### config.mk
export PLATFORM = ihp-sg13g2
export DESIGN_NAME = alu_share_ctrl_flat
export DESIGN_NICKNAME = d
export VERILOG_FILES = /design/src/rtl/alu_share_if.sv /design/src/rtl/alu_share_ctrl.sv /design/src/flat_wrapper.sv
export SDC_FILE = /design/constraint.sdc
export NUM_CORES = 1
export LEC_CHECK = 0
export ABC_CLOCK_PERIOD_IN_PS = 7600
export CAP_MARGIN = 20
export CORE_AREA = 18 18 267 320
export CTS_CLUSTER_DIAMETER = 100
export DETAILED_ROUTE_END_ITERATION = 7
export DIE_AREA = 0 0 285 338
export DONT_BUFFER_PORTS = 1
export PLACE_DENSITY = 0.69
export SETUP_SLACK_MARGIN = 0.02
export SLEW_MARGIN = 10
export SYNTH_ARGS = -nofsm -noshare
export SYNTH_HDL_FRONTEND = slang
export SYNTH_SLANG_ARGS = --single-unit
### constraint.sdc
create_clock -name gclk -period 7.6 [get_ports gclk]
set_input_delay 0.76 -clock gclk [delete_from_list [all_inputs] [get_ports gclk]]
set_output_delay 0.76 -clock gclk [all_outputs]
set_load 0.01 [all_outputs]
### src/rtl/alu_share_if.sv
// alu_share_if: request/response bundle between two ALU requesters and the
// shared-ALU controller.
//   req0_* / req1_* : valid/ready request channels carrying op (Y86 ifun) and
//                     64-bit operands a, b.
//   rsp_*           : valid/ready response channel with requester id, result
//                     and {ZF, SF, OF}.
// master modport: requesters and response consumer side.
// slave modport : the controller (alu_share_ctrl).
interface alu_share_if;
    logic        req0_valid;
    logic        req0_ready;
    logic [1:0]  req0_op;
    logic [63:0] req0_a;
    logic [63:0] req0_b;
    logic        req1_valid;
    logic        req1_ready;
    logic [1:0]  req1_op;
    logic [63:0] req1_a;
    logic [63:0] req1_b;
    logic        rsp_valid;
    logic        rsp_ready;
    logic        rsp_id;
    logic [63:0] rsp_result;
    logic [2:0]  rsp_cc;

    modport master (
        output req0_valid, req0_op, req0_a, req0_b,
        output req1_valid, req1_op, req1_a, req1_b,
        output rsp_ready,
        input  req0_ready, req1_ready,
        input  rsp_valid, rsp_id, rsp_result, rsp_cc
    );

    modport slave (
        input  req0_valid, req0_op, req0_a, req0_b,
        input  req1_valid, req1_op, req1_a, req1_b,
        input  rsp_ready,
        output req0_ready, req1_ready,
        output rsp_valid, rsp_id, rsp_result, rsp_cc
    );
endinterface

### src/rtl/alu_share_ctrl.sv
// alu_share_ctrl: shares one 64-bit Y86-64 ALU (add/sub/and/xor) between two
// requesters. Round-robin grant in IDLE, one operation in flight, result and
// condition codes registered and held until the consumer accepts them.
//   gclk    : rising-edge clock
//   grst_n  : asynchronous active-low reset
//   bus     : alu_share_if.slave (request channels 0/1, response channel)
//   o_busy  : controller is not in IDLE
// Build option: ALU_CC_EN -- when defined, ZF/SF/OF are computed and
// registered; when undefined, rsp_cc is tied to 3'b000.
module alu_share_ctrl (
    input  logic        gclk,
    input  logic        grst_n,
    alu_share_if.slave  bus,
    output logic        o_busy
);
    typedef struct packed {
        logic        id;
        logic [1:0]  op;
        logic [63:0] a;
        logic [63:0] b;
    } req_t;

    localparam logic [1:0] S_IDLE = 2'd0;
    localparam logic [1:0] S_EXEC = 2'd1;
    localparam logic [1:0] S_RESP = 2'd2;

    logic [1:0]  r_state;
    logic        r_prio;
    req_t        r_req;
    logic        r_rsp_id;
    logic [63:0] r_rsp_result;

    logic [1:0]  w_vld;
    logic        w_gnt;
    logic        w_acc;
    req_t        w_sel;
    logic [63:0] w_res;

    // Priority pointer only matters on contention; otherwise the lone
    // valid requester wins (w_vld[1] picks req1 when only it is valid).
    assign w_vld = {bus.req1_valid, bus.req0_valid};
    assign w_gnt = (&w_vld) ? r_prio : w_vld[1];
    assign w_acc = (r_state == S_IDLE) && (|w_vld);

    assign bus.req0_ready = w_acc && !w_gnt;
    assign bus.req1_ready = w_acc &&  w_gnt;

    always_comb begin
        w_sel = '{id: 1'b0, op: bus.req0_op, a: bus.req0_a, b: bus.req0_b};
        if (w_gnt)
            w_sel = '{id: 1'b1, op: bus.req1_op, a: bus.req1_a, b: bus.req1_b};
    end

    always_comb begin
        w_res = '0;
        case (r_req.op)
            2'd0: w_res = r_req.a + r_req.b;
            2'd1: w_res = r_req.a - r_req.b;
            2'd2: w_res = r_req.a & r_req.b;
            2'd3: w_res = r_req.a ^ r_req.b;
            default: w_res = '0;
        endcase
    end

    always_ff @(posedge gclk or negedge grst_n) begin
        if (!grst_n) begin
            r_state      <= S_IDLE;
            r_prio       <= 1'b0;
            r_req        <= '0;
            r_rsp_id     <= 1'b0;
            r_rsp_result <= '0;
        end else begin
            case (r_state)
                S_IDLE: begin
                    if (w_acc) begin
                        r_req   <= w_sel;
                        r_prio  <= ~w_gnt;
                        r_state <= S_EXEC;
                    end
                end
                S_EXEC: begin
                    r_rsp_id     <= r_req.id;
                    r_rsp_result <= w_res;
                    r_state      <= S_RESP;
                end
                S_RESP: begin
                    if (bus.rsp_ready)
                        r_state <= S_IDLE;
                end
                default: r_state <= S_IDLE;
            endcase
        end
    end

`ifdef ALU_CC_EN
    logic [2:0] w_cc;
    logic [2:0] r_rsp_cc;

    // OF: add overflows when like-signed operands give a differently signed
    // result; sub when unlike-signed operands do. Logic ops never overflow.
    always_comb begin
        w_cc[2] = (w_res == 64'd0);
        w_cc[1] = w_res[63];
        case (r_req.op)
            2'd0:    w_cc[0] = (r_req.a[63] == r_req.b[63]) && (w_res[63] != r_req.a[63]);
            2'd1:    w_cc[0] = (r_req.a[63] != r_req.b[63]) && (w_res[63] != r_req.a[63]);
            default: w_cc[0] = 1'b0;
        endcase
    end

    always_ff @(posedge gclk or negedge grst_n) begin
        if (!grst_n)
            r_rsp_cc <= 3'b000;
        else if (r_state == S_EXEC)
            r_rsp_cc <= w_cc;
    end

    assign bus.rsp_cc = r_rsp_cc;
`else
    assign bus.rsp_cc = 3'b000;
`endif

    assign bus.rsp_valid  = (r_state == S_RESP);
    assign bus.rsp_id     = r_rsp_id;
    assign bus.rsp_result = r_rsp_result;
    assign o_busy         = (r_state != S_IDLE);
endmodule

### src/flat_wrapper.sv
// flat-port wrapper written by rule: the top's interface ports become plain ports
module alu_share_ctrl_flat 
  (gclk, grst_n, o_busy, bus_req0_valid, bus_req0_op, bus_req0_a, bus_req0_b, bus_req1_valid, bus_req1_op, bus_req1_a, bus_req1_b, bus_rsp_ready, bus_req0_ready, bus_req1_ready, bus_rsp_valid, bus_rsp_id, bus_rsp_result, bus_rsp_cc);
  alu_share_if bus_i ();
  input  logic gclk;
  input  logic grst_n;
  output logic o_busy;
  input wire logic [$bits(bus_i.req0_valid)-1:0] bus_req0_valid;
  input wire logic [$bits(bus_i.req0_op)-1:0] bus_req0_op;
  input wire logic [$bits(bus_i.req0_a)-1:0] bus_req0_a;
  input wire logic [$bits(bus_i.req0_b)-1:0] bus_req0_b;
  input wire logic [$bits(bus_i.req1_valid)-1:0] bus_req1_valid;
  input wire logic [$bits(bus_i.req1_op)-1:0] bus_req1_op;
  input wire logic [$bits(bus_i.req1_a)-1:0] bus_req1_a;
  input wire logic [$bits(bus_i.req1_b)-1:0] bus_req1_b;
  input wire logic [$bits(bus_i.rsp_ready)-1:0] bus_rsp_ready;
  output wire logic [$bits(bus_i.req0_ready)-1:0] bus_req0_ready;
  output wire logic [$bits(bus_i.req1_ready)-1:0] bus_req1_ready;
  output wire logic [$bits(bus_i.rsp_valid)-1:0] bus_rsp_valid;
  output wire logic [$bits(bus_i.rsp_id)-1:0] bus_rsp_id;
  output wire logic [$bits(bus_i.rsp_result)-1:0] bus_rsp_result;
  output wire logic [$bits(bus_i.rsp_cc)-1:0] bus_rsp_cc;
  assign bus_i.req0_valid = bus_req0_valid;
  assign bus_i.req0_op = bus_req0_op;
  assign bus_i.req0_a = bus_req0_a;
  assign bus_i.req0_b = bus_req0_b;
  assign bus_i.req1_valid = bus_req1_valid;
  assign bus_i.req1_op = bus_req1_op;
  assign bus_i.req1_a = bus_req1_a;
  assign bus_i.req1_b = bus_req1_b;
  assign bus_i.rsp_ready = bus_rsp_ready;
  assign bus_req0_ready = bus_i.req0_ready;
  assign bus_req1_ready = bus_i.req1_ready;
  assign bus_rsp_valid = bus_i.rsp_valid;
  assign bus_rsp_id = bus_i.rsp_id;
  assign bus_rsp_result = bus_i.rsp_result;
  assign bus_rsp_cc = bus_i.rsp_cc;
  alu_share_ctrl u_core (.gclk(gclk), .grst_n(grst_n), .bus(bus_i), .o_busy(o_busy));
endmodule
==> results of run 1 <==
==> per-stage QoR <==
step,cells,utilization,hold WS (ns)
2_1_floorplan,3080,-,0.287
6_report,3007,0.509,0.306
5_1_grt,3007,0.509,0.332
3_3_place_gp,2951,0.479,0.284
4_1_cts,3007,0.509,0.308
3_5_place_dp,2951,0.479,0.302
==> critical path, delay by kind of cell, from the launching register on <==
| family | cells | cell delay [ns] |
|---|---|---|
| AOI/OAI and AO/OA | 3 | 0.38 |
| buffers and inverters | 2 | 0.41 |
| and+or+nand+nor | 16 | 3.80 |
| xor gates and xnor gates | 2 | 0.21 |
| DFF | 1 | 0.23 |
==> layout by cell type, fill, tap and decap left out, drive strengths merged, types with 105 or more instances in the layout <==
cell | synthesis | layout
o21ai | 465 | 465
xnor2 | 124 | 124
dfrbpq | 199 | 199
inv | 158 | 165
a22oi | 167 | 167
nand2 | 275 | 275
nor3 | 105 | 105
buf | 386 | 306
nor2 | 320 | 320
a21oi | 226 | 226
==> worst paths after layout <==
check                                  from                   endpoint  slack (ns)  cells past startpoint
setup reg to reg            u_core.r_req[0]  u_core.bus.rsp_result[60]        2.44                     23
max in group asynchronous            grst_n  u_core.bus.rsp_result[61]        6.82                      0
hold / removal             u_core.r_req[26]           u_core.r_req[26]        0.31                      2
min in group asynchronous            grst_n           u_core.r_req[94]        0.62                      0
setup / recovery            u_core.r_req[0]  u_core.bus.rsp_result[60]        2.44                     23
hold reg to reg            u_core.r_req[26]           u_core.r_req[26]        0.31                      2
==> final cells by class <==
class / instances / area (um^2)
Clock buffer: 49 / 2220
Clock inverter: 7 / 38.1
Fill cell: 4480 / 36400
Inverter: 158 / 860
Multi-Input combinational cell: 2334 / 23100
Sequential cell: 199 / 9750
Tie cell: 3 / 21.8
Timing Repair Buffer: 257 / 1870
==> flip-flops by register name (all words and copies together) (netlist names) <==
signal / flops
u_core.bus.rsp_id: 1
u_core.bus.rsp_result: 64
u_core.r_prio: 1
u_core.r_req: 131
u_core.r_state: 2
==> layer usage <==
metal,up-vias,part of all wire,routed length (um)
Metal5,-,0.0020,199
Metal4,21,0.087,8420
Metal3,1264,0.43,41700
Metal2,10300,0.48,46900
Metal1,10700,-,-
==> kinds of logic after synthesis <==
group | Yosys count
flip-flops | 199
multiplexers | 40
AO/OA/AOI/OAI | 983
other | 1
XOR/XNOR | 177
AND/OR/NAND/NOR | 1134
buffers and inverters | 544
==> results.md, run 1 <==
- CP Cell Sequence: nor4_2 -> nand4_1 -> nor4_2 -> nand4_1 -> buf_1 -> nor4_2 -> nand3_1 -> nor2_1 -> nand2_1 -> nor3_2 -> nor2_1 -> xnor2_1 -> buf_1 -> nor3_1 -> o21ai_1 -> nand4_1 -> nand2_1 -> nand3b_1 -> nor2_1 -> xnor2_1 -> a221oi_1 -> nor2_1 -> o21ai_1
- Max_slew headroom: 0.733
- # diodes: 0
- Pins over their fanout limit: 1
- Compound-Gate Fraction of Synth Area: 0.266
- Postcts setup bufs: 0
- Via count: 22.3k
- Num CTS Buffers: 49
- Max-Cap Viols: 0
- Synth area leader: dfrbpq_1
- Setup TNS: 0 ns
- Period utilisation layout: 0.678
- Port Buffers: 0
- Crit path top cell by count: nor2_1
- Initial drt markers: around 1.8k
- Crit-path max cell delay: around 0.5 ns
- Cts hold-fix bufs: 0
- CP required: 7.77 ns
- Final clock skew: roughly 0.0051 ns
- Hold WC Path Type: flip-flop to flip-flop
- Clock Latency Late Sink: approximately 0.30 ns
- Syn-to-layout area delta: 2.49%
- Arr. time, crit path: 5.33 ns
- Die Wd: approximately 290 um
- Gr usage total: 0.128
- Initial antenna violation count: 0
- TritonCTS clock tree: built
- DRT antenna net count: 0
- Clk sinks: between 150 and 200
- Mapped Area: around 37000 um^2
- Main combinational cell family by area after synthesis: simple AND/OR/NAND/NOR gates
- Failing checks: max-fanout violations
- Synth area leaders: dfrbpq_1 (26%), o21ai_1 (11%), nor2_1 (6.3%)
- Post-synthesis simple-gate area fraction: 0.269
- Dominant synthesized flop cell: dfrbpq_1
- Multiplexer area fraction after synthesis: 0.0197
- Crit end category: flip-flop
- GRT Metal4 Usage: 0.0101
- Drt pass-1 iters: 5
- GP Congestion: 0.552
- Reg clk slew, reported paths: approximately 0.02 ns
- Total wire length: just under 100 mm
- Max Fclk: roughly 0.19 GHz
- Largest net degree at the start of global routing: 200
- Synth top area share: 0.264
- Fin area: between 30000 and 40000 um^2
- Initial Util: 0.497
- Seq/Total Area, Yosys: 0.264
- Mean area per synthesized cell: 12.0 um^2
- Grt peak-use layer: Metal2
- Crit path time final: a little over 5 ns
- Kind of critical path: flip-flop to flip-flop
- Final #Nets: between 3k and 4k
- Tapcells: 0
- Crit path max fanout: 8
- Vias per cell: between 7 and 8
- Synth Register Bits: 199
- RSZ-0062 raised after global routing: no
- Setup ws final: between 2 and 2.5 ns
- Io pins: roughly 340
- Endpoints failing setup: 0
- Htree depth: 5
- Yosys warns: 1
- Dpl hpwl: 78.5 mm
- Max Transition Viols Final: 0
- Gr ovfl total: 0
- Syn Inst Count: slightly above 3k
- Slew @ Worst Pin: 0.669 ns
- Setup crit start kind: flip-flop
- Global-route wire length before repair: ~150 mm
- Drt wl/cell: ~32 um
- Gates resized, CTS repair: 0
- Netlist cell types: 37
- Top post-synthesis cells by count: o21ai_1 (465), nor2_1 (318), buf_1 (303)
- Pre-CTS setup slack: between 2 and 3 ns
- Max Root-Sink Buffers: 3
- Status: finished with violations
- Core Box Area: ~74000 um^2
- Layout cell share with drive strength beyond 1: 0.0279
- Xor and xnor fraction of the mapped netlist area: 0.0696
- Root Buffer: buf_16
- Row count: 79
- Metal2 GRT Util: 0.323
- Die Span Y: around 340 um
- Count leader, synth: o21ai_1
- Die area: slightly below 100000 um^2
- GR Util Metal3: 0.194
- Vias in the first global route: 20.7k
- Crit-path slowest cell: nor4_2
- Placed inst area: between 30000 and 40000 um^2
- Number of remaining DRC errors: 0
- Final hold vios: 0
Power of run 1 is not shown: default switching activity piles up to over one toggle a cycle in this logic, so the estimate is an artifact.
==> run 2: changes to the inputs <==
--- a/config.mk
+++ b/config.mk
@@ -5,7 +5,7 @@
 export SDC_FILE = /design/constraint.sdc
 export NUM_CORES = 1
 export LEC_CHECK = 0
-export ABC_CLOCK_PERIOD_IN_PS = 7600
+export ABC_CLOCK_PERIOD_IN_PS = 5000
 export CAP_MARGIN = 20
 export CORE_AREA = 18 18 267 320
 export CTS_CLUSTER_DIAMETER = 100
==> constraint.sdc (replaced) <==
create_clock -name gclk -period 5 [get_ports gclk]
set_input_delay 0.5 -clock gclk [delete_from_list [all_inputs] [get_ports gclk]]
set_output_delay 0.5 -clock gclk [all_outputs]
set_load 0.01 [all_outputs]
==> run 2 against run 1 <==
Against the previous run:
- critical endpoint is now u_core.bus.rsp_result[62]
- sequential share of layout area down 0.15 points
- hold slack better by 0.0032 ns
- critical path depth down 1
- wire length up 2.0%
- the run still ends with max-fanout violations unresolved
- worst setup slack worse by 2.0 ns
- largest cell class unchanged
- clock skew about the same
- register-to-register slack worse by 2.0 ns
- utilization up 0.30 points
- cell count up 0.76%
- flip-flop and latch count unchanged
- fmax up 13%
==> results.md, run 2 (synthesis results as in run 1) <==
- Die Wd: 285 um (unchanged)
- Via count: 22.5k (+1.1%)
- Gr usage total: 0.131 (+0.00307)
- Most frequent cells in the layout: o21ai_1 (465), nor2_1 (318), buf_1 (273)
- Dpl hpwl: 79.8 mm (+1.8%)
- GRT Metal4 Usage: 0.00673 (-0.00332)
- Die Span Y: 338 um (unchanged)
- Global-route wire length before repair: 149 mm (+1.7%)
- Number of remaining DRC errors: 0 (unchanged)
- Largest net degree at the start of global routing: 200 (unchanged)
- Hold WC Path Type: flip-flop to flip-flop
- Gr ovfl total: 0 (unchanged)
- Vias in the first global route: 20.8k (+0.35%)
- Metal2 GRT Util: 0.339 (+0.0155)
- Max Fclk: 0.219 GHz (+13%)
- Period utilisation layout: 0.912 (+0.234)
- Io pins: 337 (unchanged)
- Die area: 96300 um^2 (unchanged)
- # diodes: 0 (unchanged)
- Final clock skew: 0.00522 ns (+0.0000692 ns)
- Final #Nets: 3290 (+0.70%)
- Syn-to-layout area delta: 3.08%
- Slew @ Worst Pin: 0.618 ns (-0.0506 ns)
- Clk sinks: 199 (unchanged)
- Drt wl/cell: 32.7 um (+1.2%)
- Grt peak-use layer: Metal2
- Tapcells: 0 (unchanged)
- Pins over their fanout limit: 1 (unchanged)
- Max Transition Viols Final: 0 (unchanged)
- Commonest non-fill, non-tap cell in the layout: o21ai_1
- Crit path max fanout: 8 (unchanged)
- Drt pass-1 iters: 5 (unchanged)
- Htree depth: 5 (unchanged)
- Reg clk slew, reported paths: 0.03 ns (about the same)
- DRT antenna net count: 0 (unchanged)
- RSZ-0062 raised after global routing: no
- Row count: 79 (unchanged)
- Max_slew headroom: 0.754 (+0.0202)
- Layout cell share with drive strength beyond 1: 0.0300 (+0.00210)
- TritonCTS clock tree: built
- Setup crit start kind: flip-flop
- Status: finished with violations
- Port Buffers: 0 (unchanged)
- Num CTS Buffers: 49 (unchanged)
- GR Util Metal3: 0.195 (+0.00176)
- Initial drt markers: 2062 (+16%)
- Vias per cell: 7.44 (+0.37%)
- Arr. time, crit path: 4.74 ns (-0.59 ns)
- Clock Latency Late Sink: 0.30 ns (about the same)
- Max Root-Sink Buffers: 3 (unchanged)
- GP Congestion: 0.538 (-2.6%)
- Final hold vios: 0 (unchanged)
- Failing checks: max-fanout violations
- Largest register FFs: 131 (unchanged)
- Max-Cap Viols: 0 (unchanged)
- Endpoints failing setup: 0 (unchanged)
- CP required: 5.18 ns (-2.59 ns)
- Kind of critical path: flip-flop to flip-flop
- Top reg by flops: u_core.r_req
- Crit end category: flip-flop
- Setup TNS: 0 ns (unchanged)
- Initial Util: 0.497 (unchanged)
- Initial antenna violation count: 0 (unchanged)
- Root Buffer: buf_16
- Crit path time final: 4.56 ns (-0.595 ns)
- Total wire length: 99.1 mm (+2.0%)
- Core Box Area: 74200 um^2 (unchanged)
run 2: timing repair:
item,in CTS,in global routing
hold buffers,0,0
setup buffers,0,6
gates resized for setup,0,0
endpoints found under the setup margin,0,5
run 2: metrics by stage:
step / utilization / instances / setup WS, ns / instance area [um^2] / hold WS [ns]
global placement: 0.481 / 2968 / 0.458 / 35700 / 0.302
CTS: 0.511 / 3024 / 0.315 / 38000 / 0.284
global route: 0.512 / 3030 / 0.108 / 38000 / 0.299
detailed placement: 0.481 / 2968 / 0.329 / 35700 / 0.301
floorplan: - / 3080 / 1.47 / 36900 / 0.287
finish: 0.512 / 3030 / 0.440 / 38000 / 0.309
run 2: area by class of cell:
class / instances / area (um^2)
fillers: 4441 / 36200
multi-input cells: 2334 / 23100
flip-flops and latches: 199 / 9750
clock buffers: 49 / 2220
repair buffers: 280 / 2080
inverters: 158 / 860
clock inverters: 7 / 38.1
tie cells: 3 / 21.8
run 2: critical path, stage by stage, from the launching register on:
cell and delay [ns]:
dfrbpq_1 0.25, nor4_2 0.33, nand2_2 0.23, nor4_2 0.26
nand4_1 0.36, nor4_2 0.28, nand3_1 0.34, nor2_1 0.35
nand2_1 0.22, nor3_2 0.16, nor2_1 0.10, xnor2_1 0.14
buf_1 0.17, nor3_1 0.06, o21ai_1 0.12, nand4_1 0.20
nand2_1 0.11, nand3b_1 0.19, o21ai_1 0.16, a21oi_1 0.10
a21oi_1 0.12, xnor2_1 0.12, o21ai_1 0.07
run 2: final timing paths:
check / cells after the start / startpoint / slack [ns] / endpoint
worst max-delay path: 22 / u_core.r_req[7] / 0.44 / u_core.bus.rsp_result[62]
worst min-delay path: 2 / u_core.r_req[42] / 0.31 / u_core.r_req[42]
worst max register to register: 22 / u_core.r_req[7] / 0.44 / u_core.bus.rsp_result[62]
worst min register to register: 2 / u_core.r_req[42] / 0.31 / u_core.r_req[42]
max in group asynchronous: 0 / grst_n / 4.37 / u_core.r_req[49]
min in group asynchronous: 0 / grst_n / 0.35 / u_core.bus.rsp_result[28]
run 2: metal layers:
layer / vias to the layer above / wire length [um]
Metal1: 10700 / -
Metal2: 10500 / 48900
Metal3: 1267 / 41800
Metal4: 28 / 8160
Metal5: - / 205
Power of run 2 is left out for the same reason.
==> run 3: changes to the inputs <==
--- a/config.mk
+++ b/config.mk
@@ -7,12 +7,15 @@
 export LEC_CHECK = 0
 export ABC_CLOCK_PERIOD_IN_PS = 5000
 export CAP_MARGIN = 20
-export CORE_AREA = 18 18 267 320
+export CELL_PAD_IN_SITES_DETAIL_PLACEMENT = 0
+export CELL_PAD_IN_SITES_GLOBAL_PLACEMENT = 2
+export CORE_AREA = 18 18 300 359
 export CTS_CLUSTER_DIAMETER = 100
+export CTS_CLUSTER_SIZE = 4
 export DETAILED_ROUTE_END_ITERATION = 7
-export DIE_AREA = 0 0 285 338
+export DIE_AREA = 0 0 318 377
 export DONT_BUFFER_PORTS = 1
-export PLACE_DENSITY = 0.69
+export PLACE_DENSITY = 0.86
 export SETUP_SLACK_MARGIN = 0.02
 export SLEW_MARGIN = 10
 export SYNTH_ARGS = -nofsm -noshare
==> run 3 against run 2 <==
Against the previous run:
- the flow still finishes with violations (max-fanout violations)
- die area increased by 24%
- fmax is 0.36% higher
- first-iteration DRC count is 20% lower
- highest routed layer unchanged
- global-route usage fell by 1.9 points
- utilization shrank 11 points
- worst setup slack improved by 0.017 ns
- register-to-register slack gained 0.02 ns
==> results.md, run 3 (synthesis results as in run 1) <==
- Status: finished with violations
- Failing checks: max-fanout violations
- Row count: 89 (+13%)
- Max Root-Sink Buffers: 3 (unchanged)
- Clk sinks: 199 (unchanged)
- Vias in the first global route: 21.0k (+1.4%)
- Most frequent cells in the layout: o21ai_1 (465), nor2_1 (318), buf_1 (275)
- Initial drt markers: 1657 (-20%)
- Initial Util: 0.389 (-0.108)
- Num CTS Buffers: 49 (unchanged)
- Largest net degree at the start of global routing: 200 (unchanged)
- Gates resized, CTS repair: 0 (unchanged)
- Crit end category: flip-flop
- Io pins: 337 (unchanged)
- Critical path launch point: u_core.r_req[19]
- Commonest non-fill, non-tap cell in the layout: o21ai_1
- Via count: 22.1k (-1.8%)
- Final hold vios: 0 (unchanged)
- Crit path max-delay family: compound AO/OA/AOI/OAI gates
- Pins over their fanout limit: 1 (unchanged)
- Endpoints failing setup: 0 (unchanged)
- Slew @ Worst Pin: 0.542 ns (-0.0757 ns)
- Port Buffers: 0 (unchanged)
- Reg-to-Reg End: u_core.bus.rsp_result[63]
- Syn-to-layout area delta: 3.02% (about the same)
- CP endpoint: u_core.bus.rsp_result[63]
- Max Transition Viols Final: 0 (unchanged)
- Final clock skew: 0.0146 ns (+0.00940 ns)
- Setup ws final: 0.457 ns (+0.0165 ns)
- R2R Setup Slk: 0.46 ns (+0.02 ns)
- Crit-path max cell delay: 0.35 ns (about the same)
- Die area: 120000 um^2 (+24%)
- Initial antenna violation count: 0 (unchanged)
- Largest register FFs: 131 (unchanged)
- WP depth: 23 (+4.5%)
- Core Box Area: 94800 um^2 (+28%)
- Top reg by flops: u_core.r_req
- Total wire length: 106 mm (+6.5%)
- Drt wl/cell: 34.8 um (+6.5%)
- Clock Latency Late Sink: 0.32 ns (+0.02 ns)
- DRT antenna net count: 0 (unchanged)
- Global-route wire length before repair: 156 mm (+5.1%)
- CP Cell Sequence: nor3_1 -> nand4_1 -> nor4_2 -> buf_1 -> nand2_1 -> a221oi_1 -> nor3_2 -> nand3_1 -> a221oi_1 -> nor4_1 -> o21ai_1 -> a221oi_1 -> o21ai_1 -> a22oi_1 -> a221oi_1 -> o21ai_1 -> a21oi_2 -> o21ai_1 -> or4_1 -> o21ai_1 -> xnor2_1 -> o21ai_1 -> mux2_1
- Final #Nets: 3290 (unchanged)
- Reg clk slew, reported paths: 0.03 ns (about the same)
- CP bufs+invs: 1 (unchanged)
- Htree depth: 5 (unchanged)
- Setup TNS: 0 ns (unchanged)
- Die Span Y: 377 um (+12%)
- RSZ-0062 raised after global routing: no
- Crit path max fanout: 8 (unchanged)
- Crit path time final: 4.54 ns (-0.0165 ns)
- Pre-CTS setup slack: 0.217 ns (-0.111 ns)
- Die Wd: 318 um (+12%)
- CP required: 5.20 ns (+0.02 ns)
- Number of fill cells in the layout: 6210 (+40%)
- Period utilisation layout: 0.909 (-0.00331)
- Gr usage total: 0.113 (-0.0185)
- Tapcells: 0 (unchanged)
- RR Startpoint: u_core.r_req[19]
- Worst Hold Margin: 0.313 ns (+0.00426 ns)
- Setup crit start kind: flip-flop
- Arr. time, crit path: 4.74 ns (about the same)
- Max_slew headroom: 0.784 (+0.0302)
- R2R depth: 23 (+4.5%)
- Root Buffer: buf_16
- Kind of critical path: flip-flop to flip-flop
- Crit path top cell by count: o21ai_1
- Max Fclk: 0.220 GHz (+0.36%)
- TritonCTS clock tree: built
- Hold WC Path Type: flip-flop to flip-flop
- Layout cell share with drive strength beyond 1: 0.0294 (-0.000660)
- GP Congestion: 0.573 (+6.5%)
- Dpl hpwl: 85.8 mm (+7.5%)
- # diodes: 0 (unchanged)
- Gr ovfl total: 0 (unchanged)
- Max-Cap Viols: 0 (unchanged)
- Vias per cell: 7.30 (-1.8%)
- Crit-path slowest cell: nor4_2
- Drt pass-1 iters: 5 (unchanged)
- Number of remaining DRC errors: 0 (unchanged)
## run 3: cell types whose count changed in the layout (fill, tap and decap cells not counted)
cell   delta
buf_1     +2
buf_4     -1
buf_8     -1
## run 3: per-layer routing
| layer | track usage | routed length [um] | up-vias | part of all wire |
|---|---|---|---|---|
| Metal2 | 0.272 | 51100 | 10500 | 0.48 |
| Metal3 | 0.182 | 48200 | 918 | 0.46 |
| Metal1 | - | - | 10700 | - |
| Metal5 | 0 | 97 | - | 0.00092 |
| Metal4 | 0.00582 | 6130 | 8 | 0.058 |
## run 3: worst min-delay path by stage
stage                         startpoint                         to  slack [ns]  cells after the start
2_1_floorplan  u_core.bus.rsp_result[25]  u_core.bus.rsp_result[25]        0.29                      2
3_3_place_gp           u_core.r_req[130]          u_core.r_req[130]        0.30                      1
3_5_place_dp           u_core.r_req[130]          u_core.r_req[130]        0.31                      1
4_1_cts                   bus_req0_a[59]          u_core.r_req[123]        0.22                      2
5_1_grt                   bus_req0_a[51]          u_core.r_req[115]        0.23                      2
6_report               u_core.r_req[130]          u_core.r_req[130]        0.31                      1
## run 3: area by class of cell
cell class,count,area [um^2],area share
Inverter,158,860,0.0226
Multi-Input combinational cell,2334,23100,0.607
Timing Repair Buffer,280,2060,0.0542
Tie cell,3,21.8,0.000573
Clock buffer,49,2220,0.0585
Sequential cell,199,9750,0.256
Clock inverter,7,38.1,0.00100
## run 3: worst reg2reg max path, stage delays in order, from the launching register on
cell	delay, ns
dfrbpq_1	0.26
nor3_1	0.23
nand4_1	0.33
nor4_2	0.35
buf_1	0.25
nand2_1	0.18
a221oi_1	0.34
nor3_2	0.16
nand3_1	0.07
a221oi_1	0.05
nor4_1	0.18
o21ai_1	0.22
a221oi_1	0.34
o21ai_1	0.19
a22oi_1	0.18
a221oi_1	0.09
o21ai_1	0.15
a21oi_2	0.15
o21ai_1	0.20
or4_1	0.15
o21ai_1	0.06
xnor2_1	0.10
o21ai_1	0.09
mux2_1	0.11
## run 3: repair_timing
action	CTS	global route
setup buffers	0	7
hold endpoints to repair	0	0
endpoints found under the setup margin	0	4
hold buffers	0	0
## run 3: metrics by stage
step | cell area, um^2 | cells | util
detailed placement | 35700 | 2967 | 0.376
global placement | 35700 | 2967 | 0.376
global route | 38000 | 3030 | 0.401
floorplan | 36900 | 3080 | -
CTS | 37900 | 3023 | 0.400
finish | 38000 | 3030 | 0.401
Power of run 3 is left out for the same reason.
